## src/rtl/mock_uart_pkg.sv

```systemverilog
// rtl/mock_uart_pkg.sv - shared bus codes, register offsets and status layout for mock_uart
package mock_uart_pkg;

  // Bus access codes: load byte (read) and store byte (write).
  localparam logic [3:0] IO_LB = 4'h4;
  localparam logic [3:0] IO_SB = 4'hC;

  // Register offsets decoded from addr[3:0].
  localparam logic [3:0] REG_DATA = 4'h8;
  localparam logic [3:0] REG_STAT = 4'hC;

  typedef struct packed {
    logic [2:0] rsvd;
    logic       tx_idle;      // TX empty and gap counter drained
    logic       tx_drop;      // sticky: a write found TX full
    logic       rx_overflow;  // sticky: an RX byte found RX full
    logic       rx_nonempty;
    logic       tx_not_full;
  } status_t;

  // Gap counter width: enough for TX_GAP, never narrower than one bit.
  function automatic int gap_width(input int gap);
    return (gap > 0) ? $clog2(gap + 1) : 1;
  endfunction

endpackage

```

## src/rtl/mock_uart_if.sv

```systemverilog
// rtl/mock_uart_if.sv - bus, RX stream and TX stream signals of mock_uart
// Ports (all carried as interface signals):
//   mode/addr/wdata/rdata      : byte register bus
//   rx_valid/rx_data           : external RX byte source
//   tx_valid/tx_data/tx_ready  : TX byte stream to a sink
interface mock_uart_if;
  logic [3:0]  mode;
  logic [31:0] addr;
  logic [31:0] wdata;
  logic [31:0] rdata;
  logic        rx_valid;
  logic [7:0]  rx_data;
  logic        tx_valid;
  logic [7:0]  tx_data;
  logic        tx_ready;

  modport master (
    output mode, addr, wdata, rx_valid, rx_data, tx_ready,
    input  rdata, tx_valid, tx_data
  );

  modport slave (
    input  mode, addr, wdata, rx_valid, rx_data, tx_ready,
    output rdata, tx_valid, tx_data
  );
endinterface

```

## src/rtl/byte_fifo.sv

```systemverilog
// rtl/byte_fifo.sv - generic byte FIFO with count-based full/empty
// Ports:
//   clk, rst_n      : clock, async active-low reset (empties the FIFO)
//   push_i, din_i   : write request and data; honoured when not full or when popping
//   pop_i           : read request; ignored when empty
//   full_o, empty_o : occupancy flags
//   head_o          : oldest entry (combinational)
module byte_fifo #(
  parameter int DEPTH = 16
) (
  input  logic       clk,
  input  logic       rst_n,
  input  logic       push_i,
  input  logic [7:0] din_i,
  input  logic       pop_i,
  output logic       full_o,
  output logic       empty_o,
  output logic [7:0] head_o
);

  localparam int AW = $clog2(DEPTH);

  logic [AW-1:0] wr_ptr_q, wr_ptr_d;
  logic [AW-1:0] rd_ptr_q, rd_ptr_d;
  logic [AW:0]   cnt_q, cnt_d;
  logic [7:0]    mem_q [DEPTH];
  logic          do_push, do_pop;

  assign full_o  = (cnt_q == (AW + 1)'(DEPTH));
  assign empty_o = (cnt_q == '0);
  assign head_o  = mem_q[rd_ptr_q];

  // A push into a full FIFO is legal when the same edge frees a slot.
  assign do_pop  = pop_i & ~empty_o;
  assign do_push = push_i & (~full_o | do_pop);

  always_comb begin
    wr_ptr_d = wr_ptr_q;
    rd_ptr_d = rd_ptr_q;
    cnt_d    = cnt_q;
    if (do_push) wr_ptr_d = wr_ptr_q + AW'(1);
    if (do_pop)  rd_ptr_d = rd_ptr_q + AW'(1);
    case ({do_push, do_pop})
      2'b10:   cnt_d = cnt_q + (AW + 1)'(1);
      2'b01:   cnt_d = cnt_q - (AW + 1)'(1);
      default: cnt_d = cnt_q;
    endcase
  end

  always_ff @(posedge clk or negedge rst_n) begin
    if (!rst_n) begin
      wr_ptr_q <= '0;
      rd_ptr_q <= '0;
      cnt_q    <= '0;
    end else begin
      wr_ptr_q <= wr_ptr_d;
      rd_ptr_q <= rd_ptr_d;
      cnt_q    <= cnt_d;
    end
  end

  // Storage is not reset; the count alone decides what is valid.
  always_ff @(posedge clk) begin
    if (do_push) mem_q[wr_ptr_q] <= din_i;
  end

endmodule

```

## src/rtl/mock_uart.sv

```systemverilog
// rtl/mock_uart.sv - register-mapped UART model with RX/TX byte FIFOs and TX inter-byte gap
// Ports:
//   clk, rst_n : clock, async active-low reset
//   bus        : mock_uart_if.slave (register bus, RX input stream, TX output stream)
// Registers: addr 0x8 data (read pops RX, write pushes TX), addr 0xC status / sticky clear.
module mock_uart
  import mock_uart_pkg::*;
#(
  parameter int RX_DEPTH = 16,
  parameter int TX_DEPTH = 16,
  parameter int TX_GAP   = 4
) (
  input logic         clk,
  input logic         rst_n,
  mock_uart_if.slave  bus
);

  localparam int GW = gap_width(TX_GAP);

  logic is_read, is_write, is_stat, is_clr;
  logic rx_full, rx_empty, rx_pop, rx_push;
  logic tx_full, tx_empty, tx_pop, tx_push;
  logic [7:0] rx_head, tx_head;
  logic rx_ovf_q, rx_ovf_d;
  logic tx_drop_q, tx_drop_d;
  logic [GW-1:0] gap_q, gap_d;
  status_t status;
  logic unused_ok;

  assign is_read  = (bus.mode == IO_LB) && (bus.addr[3:0] == REG_DATA);
  assign is_write = (bus.mode == IO_SB) && (bus.addr[3:0] == REG_DATA);
  assign is_stat  = (bus.mode == IO_LB) && (bus.addr[3:0] == REG_STAT);
  assign is_clr   = (bus.mode == IO_SB) && (bus.addr[3:0] == REG_STAT);

  assign unused_ok = ^{bus.addr[31:4], bus.wdata[31:8]};

  // RX side: a read of an empty RX changes nothing.
  assign rx_pop  = is_read & ~rx_empty;
  assign rx_push = bus.rx_valid;

  // TX side: a byte leaves only once the gap after the previous one has elapsed.
  assign bus.tx_valid = ~tx_empty & (gap_q == '0);
  assign bus.tx_data  = tx_head;
  assign tx_pop       = bus.tx_valid & bus.tx_ready;
  assign tx_push      = is_write;

  byte_fifo #(.DEPTH(RX_DEPTH)) u_rx_fifo (
    .clk     (clk),
    .rst_n   (rst_n),
    .push_i  (rx_push),
    .din_i   (bus.rx_data),
    .pop_i   (rx_pop),
    .full_o  (rx_full),
    .empty_o (rx_empty),
    .head_o  (rx_head)
  );

  byte_fifo #(.DEPTH(TX_DEPTH)) u_tx_fifo (
    .clk     (clk),
    .rst_n   (rst_n),
    .push_i  (tx_push),
    .din_i   (bus.wdata[7:0]),
    .pop_i   (tx_pop),
    .full_o  (tx_full),
    .empty_o (tx_empty),
    .head_o  (tx_head)
  );

  always_comb begin
    status             = '0;
    status.tx_not_full = ~tx_full;
    status.rx_nonempty = ~rx_empty;
    status.rx_overflow = rx_ovf_q;
    status.tx_drop     = tx_drop_q;
    status.tx_idle     = tx_empty & (gap_q == '0);
  end

  always_comb begin
    bus.rdata = '0;
    if (rx_pop)       bus.rdata = {24'b0, rx_head};
    else if (is_stat) bus.rdata = {24'b0, status};
  end

  // Sticky flags: the set term is checked last so it beats a same-cycle clear.
  always_comb begin
    rx_ovf_d  = rx_ovf_q;
    tx_drop_d = tx_drop_q;
    if (is_clr && bus.wdata[2]) rx_ovf_d  = 1'b0;
    if (is_clr && bus.wdata[3]) tx_drop_d = 1'b0;
    if (bus.rx_valid && rx_full && !rx_pop) rx_ovf_d  = 1'b1;
    if (is_write && tx_full && !tx_pop)     tx_drop_d = 1'b1;
  end

  always_comb begin
    gap_d = gap_q;
    if (tx_pop)             gap_d = GW'(TX_GAP);
    else if (gap_q != '0)   gap_d = gap_q - GW'(1);
  end

  always_ff @(posedge clk or negedge rst_n) begin
    if (!rst_n) begin
      rx_ovf_q  <= 1'b0;
      tx_drop_q <= 1'b0;
      gap_q     <= '0;
    end else begin
      rx_ovf_q  <= rx_ovf_d;
      tx_drop_q <= tx_drop_d;
      gap_q     <= gap_d;
    end
  end

endmodule

```

## src/flat_wrapper.sv

```systemverilog
// flat-port wrapper written by rule: the top's interface ports become plain ports
module mock_uart_flat import mock_uart_pkg::*;
#(
  parameter int RX_DEPTH = 16,
  parameter int TX_DEPTH = 16,
  parameter int TX_GAP   = 4
)
  (clk, rst_n, bus_mode, bus_addr, bus_wdata, bus_rx_valid, bus_rx_data, bus_tx_ready, bus_rdata, bus_tx_valid, bus_tx_data);
  mock_uart_if bus_i ();
  input logic clk;
  input logic rst_n;
  input wire logic [$bits(bus_i.mode)-1:0] bus_mode;
  input wire logic [$bits(bus_i.addr)-1:0] bus_addr;
  input wire logic [$bits(bus_i.wdata)-1:0] bus_wdata;
  input wire logic [$bits(bus_i.rx_valid)-1:0] bus_rx_valid;
  input wire logic [$bits(bus_i.rx_data)-1:0] bus_rx_data;
  input wire logic [$bits(bus_i.tx_ready)-1:0] bus_tx_ready;
  output wire logic [$bits(bus_i.rdata)-1:0] bus_rdata;
  output wire logic [$bits(bus_i.tx_valid)-1:0] bus_tx_valid;
  output wire logic [$bits(bus_i.tx_data)-1:0] bus_tx_data;
  assign bus_i.mode = bus_mode;
  assign bus_i.addr = bus_addr;
  assign bus_i.wdata = bus_wdata;
  assign bus_i.rx_valid = bus_rx_valid;
  assign bus_i.rx_data = bus_rx_data;
  assign bus_i.tx_ready = bus_tx_ready;
  assign bus_rdata = bus_i.rdata;
  assign bus_tx_valid = bus_i.tx_valid;
  assign bus_tx_data = bus_i.tx_data;
  mock_uart #(.RX_DEPTH(RX_DEPTH), .TX_DEPTH(TX_DEPTH), .TX_GAP(TX_GAP)) u_core (.clk(clk), .rst_n(rst_n), .bus(bus_i));
endmodule
```

## config.mk

```make
export PLATFORM = asap7
export DESIGN_NAME = mock_uart_flat
export DESIGN_NICKNAME = d
export VERILOG_FILES = /design/src/rtl/mock_uart_pkg.sv /design/src/rtl/mock_uart_if.sv /design/src/rtl/byte_fifo.sv /design/src/rtl/mock_uart.sv /design/src/flat_wrapper.sv
export SDC_FILE = /design/constraint.sdc
export NUM_CORES = 1
export LEC_CHECK = 0
export BUFFER_PORTS_ARGS = -buffer_cell BUFx2_ASAP7_75t_R
export CAP_MARGIN = 20
export CORE_MARGIN = 1.5
export CORE_UTILIZATION = 35
export CORNER = WC
export CTS_CLUSTER_DIAMETER = 8
export DETAILED_ROUTE_END_ITERATION = 12
export HOLD_SLACK_MARGIN = 10.0
export MAX_ROUTING_LAYER = M5
export SLEW_MARGIN = 20
export SYNTH_ARGS = -nofsm -noshare
export SYNTH_HDL_FRONTEND = slang
export SYNTH_SLANG_ARGS = --single-unit
```

## constraint.sdc

```tcl
# times in ps, capacitances in fF
create_clock -name clk -period 1555 [get_ports clk]
set_clock_uncertainty 5 [all_clocks]
set_input_delay 388.75 -clock clk [delete_from_list [all_inputs] [get_ports clk]]
set_output_delay 388.75 -clock clk [all_outputs]
set_load 2 [all_outputs]
```

==> results.cfg, run 1 <==
[run_status]
status = completed

[hold_path]
worstHoldPathCells = 2
min_to = u_core.u_tx_fifo.mem_q[14][2]
hp-start = u_core.u_tx_fifo.mem_q[14][2]
hp-class = reg -> reg

[global_route]
grt_first_pass_wirelength_um = 7148
grt_remaining_overflow = 0
first_global_vias = 12870
grt_max_degree = 89
track_usage_pct = 9.345

[floorplanning]
start_util_pct = 35.32
die_y_um = 27.76
core_um2 = 607.7
dieArea_um2 = 770.7
row_count = 91
io_pins = 121
die_x_um = 27.76

[power]
internal-power_uw = 475.6
power.density_nw_per_um2 = 3122
p_sw_uw = 226.9
seqPwrFrac_pct = 39.9
ir_drop_v = 0.0009712
pwr-share-comb_pct = 37.7
power.leakage_uw = 2.677
switching_share_pct = 32.18
clkPwrFrac_pct = 22.4

[detailed_routing]
wl_m3_um = 2360
ant_nets = 0
route.detailed.drc = 0
viasPerCell = 7.808
drt_first_iter_violations = 384
dr.pass1.iters = 6
post_drt_wl_per_cell_um = 2.488
wirelength_um = 4758
wl_m2_um = 1939
vias = 14930
wl_m4_um = 348

[yosys]
synthArstFlopShare_pct = 10.80
avgSynthCellArea_um2 = 0.1247
syn_area_um2 = 214.6
synth_common_cells = NAND2x1, DFFHQNx1, INVx1
yosysTopAreaCell = DFFHQNx1
yosys.area.top_type_share_pct = 34.78
yosys_warnings = 1
yosysMostFrequentCell = NAND2x1
syn_inst = 1721
ys_seq_area_share_pct = 40.26
ys_ff_latch = 287
synth_cell_types = 34
ys_top_cells_by_area = DFFHQNx1, NAND2x1, OA21x2, OA211x2, DFFASRHQNx1
synthFlopType = DFFHQNx1

[clock_network]
numClockSinks = 287
cts_tree = done
cts_buffers = 21
h-tree-depth = 1
post_cts_resized = 0
clk_latency_ps = 128
holdBufCountCts = 0
cts.clk_slew.worst_paths_ps = 24
cts_buffer_depth = 3
postCtsSetupRepairBufs = 0
cts-root-buf = BUFx8

[setup_path]
reg2reg_to = u_core.u_rx_fifo.cnt_q[3]
cp_cell_sequence = BUFx2, INVx1, AND4x1, AND3x1, AND3x1, AO21x1, BUFx2
worstPathMaxFanout = 11
reg2reg_depth = 11
cp_slowest_cell = AND3x1
cp.required_ps = 1161
critical_path_class = in -> out
r2r_slack_ps = 882
arrival_ps = 747
r2r-start = u_core.u_rx_fifo.cnt_q[2]
crit_start = bus_mode[3]
end_kind = primary output
critPathMaxStageDelay_ps = 101
cp-start-kind = input port

[cells_and_area]
area_delta_synth_final_pct = 5.238
final_util_pct = 37.17
nNetsFinal = 1800
diodes = 0
nFillCells = 2865
drive_gt1_share_pct = 30.40

[sta]
setup_ws_ps = 414.5
timing.hold.ws_ps = 90.73
slew_viol_final = 0
fin_crit_sh_pct = 73.35
fmax_mhz = 876.8
final_hold_viol_count = 0
fin_crit_ps = 1141
relSlewSlack_pct = 16.87
worstMarginPinSlew_ps = 266.0
rsz0062_at_grt = no
tns_ps = 0
setup_violations = 0

[placement]
gp_congestion = 0.5876
dp_hpwl_um = 2930
port_buffers = 44
pre_cts_slack_ps = 414.6

[job]
cap_violations = 0
## layout by cell type (no fill, tap or decap), drive strengths merged
master     synthesis  routed
XOR2               2       2
CKINVDC            0       4
TIEHI              1      31
AO32               3       3
OR2               12      12
XNOR2             16      16
AND4              57      57
AND3              35      35
NOR2               4       4
NAND3              1       1
DFFHQN           256     256
AO21              86      86
DFFASRHQN         31      31
FA                 4       4
AOI21              7       7
AO33               1       1
NOR3               1       1
OA21             221     221
OA22               1       1
TIELO              1      24
BUF              170     117
OA211            121     121
OA33              10      10
NAND2            264     264
INV              234     239
AO31               2       2
OAI21             14      14
OR5               21      21
OR4               84      84
OR3               45      45
AND2              14      14
AND5               2       2
## power groups by stage
stage / Combinational, uW / Clock (uW) / Sequential (uW)
after global routing: 279 / 165 / 284
final: 266 / 158 / 281
after global placement: 259 / 0 / 286
after CTS: 262 / 159 / 281
after detailed placement: 260 / 0 / 287
after floorplan: 231 / 0 / 282
## sequential cells by signal (all words and copies together), names as in the netlist, 3 cells and up
name / cells
u_core.u_rx_fifo.mem_q: 128
u_core.u_tx_fifo.mem_q: 128
u_core.u_rx_fifo.cnt_q: 5
u_core.u_tx_fifo.cnt_q: 5
u_core.u_rx_fifo.rd_ptr_q: 4
u_core.u_rx_fifo.wr_ptr_q: 4
u_core.u_tx_fifo.rd_ptr_q: 4
u_core.u_tx_fifo.wr_ptr_q: 4
u_core.gap_q: 3
## how the worst max path moves through the flow
stage	end	slack, ps	cells past startpoint
detailed placement	bus_rdata[3]	415	7
finish	bus_rdata[3]	414	7
global route	bus_rdata[0]	403	7
floorplan	bus_rdata[0]	533	6
global placement	bus_rdata[3]	422	7
CTS	bus_rdata[3]	413	7
## worst max-delay path: cells and delay by family
family                 cells  cell delay, ps
and+or+nand+nor            3             231
buffers and inverters      3              95
AOI/OAI and AO/OA          1              30
## cells by family after synthesis
group	share of synthesized area, %
buffers and inverters	11.70
XOR/XNOR	1.345
AO/OA/AOI/OAI	22.93
adder cells (fa/ha/maj)	0.3804
other	0.04076
flip-flops	40.26
AND/OR/NAND/NOR	23.35
## per-layer routing
metal / part of all wire, % / vias up / track usage (%)
M1: - / 5758 / -
M2: 41 / 8362 / 17.32
M3: 50 / 723 / 14.94
M4: 7.3 / 86 / 1.205
M5: 2.3 / 0 / 1.285
M6: 0 / 0 / -
M7: 0 / - / -
## area by class of cell
type / count / area [um^2] / share of cell area (%)
Tap cell: 182 / 5.307 / 2.350
Clock inverter: 9 / 1.881 / 0.8327
Clock buffer: 28 / 7.917 / 3.505
Multi-Input combinational cell: 1028 / 103.0 / 45.61
Sequential cell: 287 / 86.40 / 38.25
Tie cell: 55 / 2.406 / 1.065
Inverter: 234 / 10.24 / 4.532
Timing Repair Buffer: 89 / 8.690 / 3.847
## through the flow
stage          instance area [um^2]  power [uW]  instances
6_report                      225.9       705.1       1912
5_1_grt                       225.9       727.6       1912
4_1_cts                       222.0       702.4       1886
3_5_place_dp                  212.2       547.2       1849
3_3_place_gp                  212.2       545.2       1849
2_1_floorplan                 216.9       513.7       1774
No activity file was read; power rests on OpenSTA's default activity.
==> run 2: changes to the inputs <==
==> constraint.sdc (replaced) <==
# times in ps, capacitances in fF
create_clock -name clk -period 1127 [get_ports clk]
set_clock_uncertainty 5 [all_clocks]
set_input_delay 281.75 -clock clk [delete_from_list [all_inputs] [get_ports clk]]
set_output_delay 281.75 -clock clk [all_outputs]
set_load 2 [all_outputs]
==> results.cfg, run 2 (synthesis gave the netlist of run 1 again) <==
[run_status]
status = completed

[detailed_routing]
wl_m2_um = 1979
route.detailed.drc = 0
wl_m3_um = 2331
wl_m4_um = 299
dr.pass1.iters = 4
vias = 14580
ant_nets = 0
viasPerCell = 7.659
drt_first_iter_violations = 344
wirelength_um = 4733
post_drt_wl_per_cell_um = 2.487

[setup_path]
cp.required_ps = 840
worstPathMaxFanout = 10
arrival_ps = 640
cp-start-kind = flip-flop
critical_path_class = reg -> out
end_kind = primary output

[clock_network]
cts_buffers = 23
cts-root-buf = BUFx8
postCtsSetupRepairBufs = 0
cts_tree = done
clk_latency_ps = 136
numClockSinks = 287
post_cts_resized = 0
cts.clk_slew.worst_paths_ps = 24
h-tree-depth = 1
cts_buffer_depth = 3
holdBufCountCts = 0

[floorplanning]
io_pins = 121
start_util_pct = 35.32
die_y_um = 27.76
row_count = 91
die_x_um = 27.76
dieArea_um2 = 770.7
core_um2 = 607.7

[cells_and_area]
area_delta_synth_final_pct = 5.014
mostFrequentLayoutCells = NAND2x1, DFFHQNx1, INVx1
nFillCells = 2783
reg_top3 = u_core.u_rx_fifo.mem_q x128, u_core.u_tx_fifo.mem_q x128
nNetsFinal = 1788
final_area_um2 = 225.4
final_common_cell = NAND2x1
drive_gt1_share_pct = 29.98
diodes = 0

[sta]
relSlewSlack_pct = 24.01
rsz0062_at_grt = no
final_hold_viol_count = 0
fin_crit_ps = 926.3
tns_ps = 0
fin_crit_sh_pct = 82.19
slew_viol_final = 0
fmax_mhz = 1080
setup_violations = 0
worstMarginPinSlew_ps = 243.2

[global_route]
track_usage_pct = 9.361
grt_first_pass_wirelength_um = 7151
first_global_vias = 12860
grt_remaining_overflow = 0
grt_max_degree = 83

[hold_path]
hp-class = reg -> reg

[power]
power.density_nw_per_um2 = 4395
ir_drop_v = 0.001572
finalPower_uw = 990.5
power.leakage_uw = 2.639

[placement]
gp_congestion = 0.6057
placed_area_um2 = 212.6
dp_hpwl_um = 2977
port_buffers = 44

[job]
cap_violations = 0
[run 2: layout make-up]
type	count	area, um^2	area share, %
clock buffer	28	8.486	3.765
clock inverter	14	3.353	1.488
inverter	234	10.24	4.541
multi-input combinational	1028	103.0	45.71
sequential	287	86.40	38.34
tap	182	5.307	2.355
tie	55	2.406	1.067
timing repair buffer	75	6.167	2.736
[run 2: report_power, final]
| group | switching, uW | leakage (uW) | total (uW) | internal, uW |
|---|---|---|---|---|
| clock network | 106 | 0.222 | 242 | 136 |
| registers | 36.6 | 0.900 | 388 | 350 |
| logic | 179 | 1.52 | 361 | 180 |
| total | 322 | 2.64 | 990 | 666 |
[run 2: metal layers]
layer  vias up  track usage (%)  part of all wire, %
M1        5737                -                    -
M2        8122            17.48                   42
M3         633            14.88                   49
M4          83            1.145                  6.3
M5           0            1.332                  2.6
M6           0                -                    0
M7           -                -                    0
[run 2: final timing paths]
path	cells after the start	slack [ps]	startpoint	endpoint
setup reg to reg	11	458	u_core.u_rx_fifo.cnt_q[2]	u_core.u_rx_fifo.cnt_q[3]
min in group asynchronous	1	186	rst_n	u_core.u_rx_fifo.rd_ptr_q[1]
hold / removal	2	91	u_core.u_tx_fifo.mem_q[14][2]	u_core.u_tx_fifo.mem_q[14][2]
max in group asynchronous	1	875	rst_n	u_core.u_tx_fifo.cnt_q[2]
hold reg to reg	2	91	u_core.u_tx_fifo.mem_q[14][2]	u_core.u_tx_fifo.mem_q[14][2]
setup / recovery	6	201	u_core.u_rx_fifo.rd_ptr_q[2]	bus_rdata[3]
[run 2: worst max-delay path, cell delays in order (launching register included)]
cell and delay [ps]:
DFFASRHQNx1 152, INVx1 103, NAND2x1 63, OA33x2 81
AND3x1 33, AO21x1 35, BUFx2 35
[run 2: metrics by stage]
stage / std cells / util (%) / setup WS, ps / hold slack, ps
3_3_place_gp: 1851 / 34.95 / 214.3 / 90.43
3_5_place_dp: 1853 / 34.98 / 209.8 / 90.28
6_report: 1903 / 37.09 / 200.7 / 90.73
4_1_cts: 1895 / 36.93 / 198.1 / 91.16
5_1_grt: 1903 / 37.09 / 184.8 / 94.19
2_1_floorplan: 1774 / - / 319.4 / 88.08
==> run 3: changes to the inputs <==
==> constraint.sdc (replaced) <==
# times in ps, capacitances in fF
create_clock -name clk -period 805 [get_ports clk]
set_clock_uncertainty 5 [all_clocks]
set_input_delay 201.25 -clock clk [delete_from_list [all_inputs] [get_ports clk]]
set_output_delay 201.25 -clock clk [all_outputs]
set_load 2 [all_outputs]
==> results.cfg, run 3 (synthesis gave the netlist of run 1 again) <==
[run_status]
status = completed

[setup_path]
cp_cell_sequence = BUFx24, OA211x2, OA21x2, AO21x1, AO21x1, BUFx2
cp_slowest_cell = DFFASRHQNx1
cp.required_ps = 599
critical_path_class = reg -> out
end_kind = primary output
worstPathMaxFanout = 41
cp-start-kind = flip-flop
cpMostUsedCell = AO21x1
critPathMaxStageDelay_ps = 124
arrival_ps = 590

[detailed_routing]
wl_m3_um = 2465
vias = 14920
post_drt_wl_per_cell_um = 2.542
viasPerCell = 7.802
highest_layer = M5
wirelength_um = 4860
wl_m4_um = 360
drt_first_iter_violations = 316
route.detailed.drc = 0
ant_nets = 0
wl_m2_um = 1919
dr.pass1.iters = 4

[sta]
relSlewSlack_pct = 24.70
timing.hold.ws_ps = 91.00
slew_viol_final = 0
setup_violations = 0
fin_crit_ps = 796.5
fin_crit_sh_pct = 98.94
fmax_mhz = 1256
final_hold_viol_count = 0
worstMarginPinSlew_ps = 241.0
rsz0062_at_grt = yes

[power]
power.leakage_uw = 2.639
clkPwrFrac_pct = 21.2
seqPwrFrac_pct = 40.4
power.density_nw_per_um2 = 5988
pwr-share-comb_pct = 38.4
internal-power_uw = 903.9
p_sw_uw = 442.6
ir_drop_v = 0.001835
switching_share_pct = 32.80

[floorplanning]
die_y_um = 27.76
row_count = 91
io_pins = 121
die_x_um = 27.76
core_um2 = 607.7
start_util_pct = 35.32
dieArea_um2 = 770.7

[cells_and_area]
final_common_cell = NAND2x1
area_delta_synth_final_pct = 4.980
nNetsFinal = 1800
drive_gt1_share_pct = 30.52
fin_cells = 1912
diodes = 0
nFillCells = 2833
reg_top3 = u_core.u_rx_fifo.mem_q x128, u_core.u_tx_fifo.mem_q x128
mostFrequentLayoutCells = NAND2x1, DFFHQNx1, INVx1

[clock_network]
numClockSinks = 287
cts_buffers = 20
cts_tree = done
cts_buffer_depth = 3
cts-root-buf = BUFx8
clk_latency_ps = 130
holdBufCountCts = 0
cts.clk_slew.worst_paths_ps = 26
h-tree-depth = 1

[global_route]
track_usage_pct = 9.458
first_global_vias = 13220
grt_max_degree = 83
grt_remaining_overflow = 0
grt_first_pass_wirelength_um = 7245

[placement]
gp_congestion = 0.5937
port_buffers = 44
dp_hpwl_um = 3027
placedCellCount = 1869

[hold_path]
hp-class = reg -> reg

[job]
cap_violations = 0
-- run 3: cell count changes in the layout (fill, tap and decap cells not counted), moves of 2 or more --
cell and change:
BUFx24 -2, INVx6 -2, INVx3 +2, BUFx10 +3, BUFx2 +13, INVx2 +2
CKINVDCx10 +2, BUFx12f +2, INVx1 -2, CKINVDCx6p67 -2, BUFx4f -4, CKINVDCx12 -2
BUFx8 +2, BUFx5 -3
-- run 3: routing by layer --
| metal | GRT usage [%] | vias up |
|---|---|---|
| M5 | 1.238 | 0 |
| M6 | - | 0 |
| M4 | 1.250 | 95 |
| M7 | - | - |
| M2 | 17.06 | 8341 |
| M3 | 15.54 | 723 |
| M1 | - | 5758 |
-- run 3: final cells by class --
type / instances / area, um^2 / area share (%)
Clock buffer: 25 / 6.896 / 3.061
Sequential cell: 287 / 86.40 / 38.35
Multi-Input combinational cell: 1028 / 103.1 / 45.75
Inverter: 234 / 10.26 / 4.556
Tap cell: 182 / 5.307 / 2.356
Timing Repair Buffer: 90 / 8.369 / 3.714
Tie cell: 55 / 2.406 / 1.068
Clock inverter: 11 / 2.581 / 1.145
-- run 3: final timing paths --
check | start | slack [ps] | depth (start not counted) | to
setup / recovery | u_core.u_tx_fifo.rd_ptr_q[0] | 9 | 6 | bus_tx_data[5]
hold / removal | u_core.u_tx_fifo.mem_q[6][5] | 91 | 2 | u_core.u_tx_fifo.mem_q[6][5]
setup reg to reg | u_core.u_rx_fifo.cnt_q[2] | 132 | 11 | u_core.u_rx_fifo.cnt_q[3]
hold reg to reg | u_core.u_tx_fifo.mem_q[6][5] | 91 | 2 | u_core.u_tx_fifo.mem_q[6][5]
max in group asynchronous | rst_n | 628 | 1 | u_core.u_tx_fifo.rd_ptr_q[3]
min in group asynchronous | rst_n | 107 | 1 | u_core.u_rx_fifo.cnt_q[3]
-- run 3: repair_timing --
item	in CTS	in global routing
endpoints found under the setup margin	11	12
setup buffers	1	1
gates cloned	1	2
gates resized for setup	9	13
pin swaps	0	2
-- run 3: metrics by stage --
step / worst slack, ps / power (uW) / util [%] / cell area (um^2) / setup TNS (ps)
2_1_floorplan: 92.23 / 989.8 / - / 216.9 / 0
3_5_place_dp: 45.49 / 1055 / 35.21 / 213.9 / 0
5_1_grt: -8.262 / 1393 / 37.08 / 225.3 / -20.92
3_3_place_gp: 47.96 / 1052 / 35.21 / 213.9 / 0
6_report: 8.514 / 1349 / 37.08 / 225.3 / 0
4_1_cts: 3.851 / 1337 / 36.84 / 223.9 / 0
-- run 3: power groups by stage --
stage	clock, uW	combinational [uW]	sequential [uW]
after floorplan	0	445	544
after global placement	0	498	554
final	286	519	544
after CTS	289	504	544
after global routing	299	545	549
after detailed placement	0	501	554
-- run 3: critical path: cells and delay by family (launching register included) --
| kind | cells | cell delay (ps) |
|---|---|---|
| AO/OA/AOI/OAI | 4 | 200 |
| flip-flops | 1 | 124 |
| buffers and inverters | 2 | 102 |
